$ cat src/rtl/onehot_decoder_pipe.sv
// Pipelined binary-to-one-hot decoder with a single-entry output register and a scan mode
// that walks every output line. Define ONEHOT_ZERO_MASK_EN to decode index 0 as all-zero.
module onehot_decoder_pipe #(
  parameter int unsigned ADDR_W = 5,
  parameter int unsigned N_OUT  = 32
) (
  input  logic              clock,
  input  logic              reset,
  input  logic              in_valid,
  output logic              in_ready,
  input  logic [ADDR_W-1:0] in_addr,
  input  logic              scan_start,
  output logic              scan_busy,
  output logic              out_valid,
  input  logic              out_ready,
  output logic [N_OUT-1:0]  out,
  output logic              out_err
);

  typedef enum logic [0:0] {StIdle, StScan} state_e;

  localparam logic [ADDR_W-1:0] LastIdx = ADDR_W'(N_OUT - 1);
  // One extra bit so N_OUT == 2**ADDR_W is representable.
  localparam logic [ADDR_W:0]   NOutExt = (ADDR_W + 1)'(N_OUT);

`ifdef ONEHOT_ZERO_MASK_EN
  localparam logic [ADDR_W-1:0] FirstIdx = ADDR_W'(1);
  localparam bit                ZeroMask = 1'b1;
`else
  localparam logic [ADDR_W-1:0] FirstIdx = '0;
  localparam bit                ZeroMask = 1'b0;
`endif

  state_e            r_state;
  logic [ADDR_W-1:0] r_cnt;
  logic [N_OUT-1:0]  r_out;
  logic              r_err;
  logic              r_out_valid;

  state_e            w_state_d;
  logic [ADDR_W-1:0] w_cnt_d;
  logic [N_OUT-1:0]  w_out_d;
  logic              w_err_d;
  logic              w_valid_d;
  logic              w_in_ready;
  logic              w_scan_busy;
  logic              w_free;
  logic              w_in_range;

  function automatic logic [N_OUT-1:0] f_decode(input logic [ADDR_W-1:0] idx);
    logic [N_OUT-1:0] v;
    v = '0;
    for (int unsigned i = 0; i < N_OUT; i++) begin
      if (idx == ADDR_W'(i)) v[i] = 1'b1;
    end
    if (ZeroMask && (idx == '0)) v = '0;
    return v;
  endfunction

  // Register can take a new value when empty or being drained this cycle.
  assign w_free     = !r_out_valid || out_ready;
  assign w_in_range = {1'b0, in_addr} < NOutExt;

  always_comb begin
    w_state_d   = r_state;
    w_cnt_d     = r_cnt;
    w_out_d     = r_out;
    w_err_d     = r_err;
    w_valid_d   = r_out_valid;
    w_in_ready  = 1'b0;
    w_scan_busy = 1'b0;

    if (r_out_valid && out_ready) w_valid_d = 1'b0;

    unique case (r_state)
      StIdle: begin
        if (scan_start) begin
          // Scan wins over a same-cycle request; the request is not accepted.
          w_state_d = StScan;
          w_cnt_d   = FirstIdx;
        end else begin
          w_in_ready = w_free;
          if (in_valid && w_free) begin
            w_out_d   = w_in_range ? f_decode(in_addr) : '0;
            w_err_d   = !w_in_range;
            w_valid_d = 1'b1;
          end
        end
      end
      StScan: begin
        w_scan_busy = 1'b1;
        if (w_free) begin
          w_out_d   = f_decode(r_cnt);
          w_err_d   = 1'b0;
          w_valid_d = 1'b1;
          w_cnt_d   = r_cnt + ADDR_W'(1);
          if (r_cnt == LastIdx) w_state_d = StIdle;
        end
      end
      default: w_state_d = StIdle;
    endcase
  end

  always_ff @(posedge clock) begin
    if (reset) begin
      r_state     <= StIdle;
      r_cnt       <= '0;
      r_out       <= '0;
      r_err       <= 1'b0;
      r_out_valid <= 1'b0;
    end else begin
      r_state     <= w_state_d;
      r_cnt       <= w_cnt_d;
      r_out       <= w_out_d;
      r_err       <= w_err_d;
      r_out_valid <= w_valid_d;
    end
  end

  assign in_ready  = w_in_ready;
  assign scan_busy = w_scan_busy;
  assign out_valid = r_out_valid;
  assign out       = r_out;
  assign out_err   = r_err;

endmodule

$ cat config.mk
export PLATFORM = ihp-sg13g2
export DESIGN_NAME = onehot_decoder_pipe
export DESIGN_NICKNAME = d
export VERILOG_FILES = /design/src/rtl/onehot_decoder_pipe.sv
export SDC_FILE = /design/constraint.sdc
export NUM_CORES = 1
export LEC_CHECK = 0
export BUFFER_PORTS_ARGS = -buffer_cell sg13g2_buf_4
export CAP_MARGIN = 20
export CORE_ASPECT_RATIO = 1.1
export CORE_MARGIN = 22
export CORE_UTILIZATION = 55
export CTS_CLUSTER_DIAMETER = 60
export DETAILED_ROUTE_END_ITERATION = 12
export PLACE_DENSITY_LB_ADDON = 0.1
export SLEW_MARGIN = 20
export SYNTH_ARGS = -nofsm -noshare
export SYNTH_HDL_FRONTEND = slang
export SYNTH_SLANG_ARGS = --single-unit
$ cat constraint.sdc
create_clock -name clock -period 1.09 [get_ports clock]
set_input_delay 0.109 -clock clock [delete_from_list [all_inputs] [get_ports clock]]
set_output_delay 0.109 -clock clock [all_outputs]
set_load 0.005 [all_outputs]
# Yosys cells after proc, flatten, opt, wreduce, memory -nomap -nowiden
# Index checks and enable logic that the tools add are counted.
# op_classes
mux,87
bitwise,1
reduce_logical,8
eq_ne,66
n_addsub,1
# ops
operator,n
"5-bit == test, second input constant",32
32-bit 2-to-1 mux,3
"5-bit by 4-bit == test with 1-bit output, second input constant",16
1-bit 2-to-1 mux,77
32-bit one-hot mux with 2 select lines,1
"5-bit by 3-bit == test with 1-bit output, second input constant",8
"5-bit by 2-bit == test with 1-bit output, second input constant",4
"5-bit by 1-bit == test with 1-bit output, second input constant",2
5-bit logical NOT,2
5-bit 2-to-1 mux,2
5-bit one-hot mux with 2 select lines,1
"2-bit inequality test, second input constant",3
1-bit one-hot mux with 2 select lines,3
"5-bit by 1-bit adder with 5-bit output, second input constant",1
3-bit AND reduction,1
1-bit logical AND,2
"2-bit by 1-bit inequality test with 1-bit output, second input constant",1
2-bit AND reduction,1
1-bit logical NOT,1
1-bit logical OR,1
1-bit inverter,1
# word_totals
output_inout_bits,36
inputBits,10
word_cells,168
register_bits,40

# Longest topological paths before layout
# depth
ltp_word,6
depth_mapped,6
ltp_nobuf,4

# Least setup slack after synthesis
# OpenSTA, ideal clock, no wires.
# synth_timing
path_kind,register to register
from,register r_state
to,"register r_out[28], in the netlist out[28]"
period_less_slack_ns,0.886
path_slack_ns,0.204
stages_incl_launch_ff,7
setup_ns,0.126
n_path_buf,2
arrival_time_ns,0.760
t_required_ns,0.964
path_cell_list,dfrbpq_1 buf_16 buf_16 nand4_1 o21ai_1 nand3_1 a21oi_1
# synth_between
elab_chain_len,3
# synth_lines
item,line_no,rtl
from (decl),34,state_e r_state;
from (signal assigned),106,r_state <= StIdle;
from (signal assigned),112,r_state <= w_state_d;
1-bit inverter,-,
2-bit inequality test (no source line),-,
3-bit AND reduction (no source line),-,
to (signal assigned),114,r_out <= w_out_d;
to (decl),36,logic [N_OUT-1:0] r_out;
# Several ways; a longest one is shown, not always the timed one.
# A chain may end at the register's enable or synchronous reset.

# Final worst setup path
# layout_timing
from,register r_state
to,"register r_out[20], in the netlist out[20]"
# The elaborated chain is that of the path after synthesis.

==> results_dict.tcl <==
set metrics [dict create \
    gp_congestion 0.486 \
    cts_root_buffer "buf_4" \
    clock_sinks 39 \
    fin_crit_ns 1.03 \
    ant_nets 0 \
    synth_seq_cells 39 \
    swShare_pct 16.8 \
    overflow 0 \
    crit_fanout 8 \
    synth_area_leaders "dfrbpq_1 (53%), o21ai_1 (9.1%), nand3_1 (8.3%)" \
    pwr-share-clk_pct 21.7 \
    fin_skew_ns 0.0116 \
    ir_worst_vdd_mv 6.51 \
    holdWs_ns 0.147 \
    grt_max_degree 9 \
    max_freq_ghz 0.971 \
    seqPwrFrac_pct 69.2 \
    worst_pin_slew_ns 0.221 \
    grt_util_metal2_pct 18.3 \
    vias_per_cell 5.61 \
    drive_above_1_share_pct 21.5 \
    drt_iter0_markers 77 \
    pre_cts_ws_ns 0.0318 \
    grt_pass1_wl_um 11000 \
    setup_slack_ns 0.0604 \
    dieArea_sq_mm 0.0156 \
    first_global_vias 1730 \
    dieWidth_um 121 \
    cts_buffer_depth 2 \
    htree_levels 3 \
    netlist_area_sq_mm 0.00360 \
    io_pins 46 \
    cap_violations 0 \
    slew-limit-headroom_pct 91.2 \
    n_antenna_cell 0 \
    port-buffer-count 44 \
    grtUsageTotal_pct 6.60 \
    start_util_pct 56.4 \
    wl_per_cell_um 23.3 \
    drc 0 \
    clk_pin_slew_ns 0.05 \
    yosysSeqAreaShare_pct 53.0 \
    core_area_sq_mm 0.00639 \
    fin_nets 327 \
    firstDrtPassIters 4 \
    synth_cells 213 \
    grtUsagemetal4_pct 0 \
    p_comb_share_pct 9.1 \
    synth_cell_type_count 29 \
    power.density_mw_per_mm2 611 \
    area_growth_syn_to_layout_pct 29.9 \
    die_y_um 129 \
    placed_area_sq_mm 0.00446 \
    cts_tree "done" \
    tapCellCount 0 \
    cp.arrival_ns 1.11 \
    synth_top_area_share_pct 53.0 \
    syn_area_per_cell_sq_um 16.9 \
    min_period_over_period_pct 94.5 \
    hpwl_um 5840 \
    antenna_found_initial 0 \
    p_leak_uw 0.131 \
    final-hold-violation-count 0 \
    status "finished, final reports clean" \
    setup_violations 0 \
    synth_warnings 1 \
    critPathLaunchType "register" \
    fanout_violations 0 \
    num_vias 1774 \
    internal_power_uw 2380 \
    slew_violations 0 \
    busiest_layer "Metal2" \
    power_switching_uw 479 \
    grtUsagemetal3_pct 9.34 \
    crit_type "reg -> reg" \
    worstHoldPathType "in -> reg" \
    cts_buffers 9 \
    clk-insertion-delay-late_ns 0.23 \
    rsz0062_at_grt "true" \
    drt_wl_total_um 7370 \
    worstPathRequired_ns 1.17 \
    worstSetupEndpointType "register" \
    synth_top_area_cell "dfrbpq_1" \
    fin_area_sq_mm 0.00468 \
    fp-row-count 22 \
    ctsHoldBuffers 0 \
]
[area by class of cell]
class | instances | area [sq um]
tie cells | 40 | 290
inverters | 3 | 16.3
repair buffers | 69 | 865
multi-input cells | 155 | 1460
flip-flops and latches | 39 | 1910
clock buffers | 9 | 131
fillers | 322 | 1710
clock inverters | 1 | 5.44
[per-layer routing]
metal / vias up / wire length [um]
Metal3: 26 / 2910
Metal2: 796 / 4350
Metal5: - / 0
Metal4: 0 / 113
Metal1: 952 / -
[sequential cells by signal, summed over array words and instances (netlist names)]
signal,cells
out,32
r_cnt,5
out_valid,1
r_state,1
[synth_stat cells]
cell       n
nand2_1   10
tiehi      1
buf_8      1
inv_1      3
or2_2      1
and3_1     2
nor2_2     1
nand3_1   33
a22oi_1    6
nand3b_1   5
or2_1      5
buf_16     2
a21oi_2    1
nand4_1    4
nor3_1     5
nor2_1     9
nor2b_2    2
nand2b_1   5
nand2_2    4
tielo      1
dfrbpq_1  39
and2_1     6
a21oi_1    9
mux2_1     1
buf_1      6
buf_2      5
xor2_1     2
o21ai_1   36
nor2b_1    8
[per-stage QoR]
stage                     setup TNS [ns]  power [uW]  utilization [%]  instances
after detailed placement               0        2240             69.8        299
after global routing            -0.00629        2940             73.3        316
after global placement                 0        2240             69.8        299
after CTS                              0        2850             71.9        309
final                                  0        2860             73.3        316
after floorplan                        0        2170                -        251
[worst max-delay path: stages, from the launching register on]
cell and delay (ns):
dfrbpq_2 0.21, buf_1 0.09, o21ai_1 0.16, buf_1 0.14, buf_4 0.13, nand3_1 0.10, o21ai_1 0.06
[kinds of logic (layout without fill, tap and decap cells)]
group                  count (synthesis)  in the layout  synth area share (%)
AND/OR/NAND/NOR                      100            100                  25.6
AO/OA/AOI/OAI                         52             52                  13.5
flip-flops                            39             39                  53.0
buffers and inverters                 17             82                  6.09
other                                  2             40                 0.403
XOR/XNOR                               2              2                 0.806
multiplexers                           1              1                 0.504
[worst paths after layout]
kind,start,endpoint,slack (ns),depth (start not counted)
hold reg to reg,out[14],out[14],0.29,2
setup reg to reg,r_state,out[20],0.06,6
hold / removal,reset,out[27],0.15,3
setup / recovery,r_state,out[20],0.06,6
[power groups by stage]
| stage | clock, uW | sequential [uW] | combinational, uW |
|---|---|---|---|
| 2_1_floorplan | 0 | 2000 | 170 |
| 3_3_place_gp | 0 | 2000 | 234 |
| 3_5_place_dp | 0 | 2000 | 238 |
| 4_1_cts | 634 | 1980 | 239 |
| 5_1_grt | 674 | 1980 | 286 |
| 6_report | 620 | 1980 | 261 |
[cells in the final DEF, fill, tap and decap left out]
cell type,instances
a21oi_2,1
buf_4,57
nand3b_1,5
or2_1,5
a22oi_1,6
and3_1,2
xor2_1,2
nand2_2,4
buf_1,20
nor3_1,5
nand2b_1,5
nor2_1,9
o21ai_1,36
tielo,1
nand3_1,33
nand4_1,4
and2_1,6
nor2b_2,2
nor2_2,1
dfrbpq_2,1
tiehi,39
a21oi_1,9
mux2_1,1
nand2_1,10
nor2b_1,8
inv_1,4
dfrbpq_1,38
buf_8,1
or2_2,1
[repair_timing]
item / CTS / global route
resized for setup: 0 / 5
setup buffers: 0 / 7
setup endpoints to repair: 0 / 27
Power figures use the tool's default switching activity.
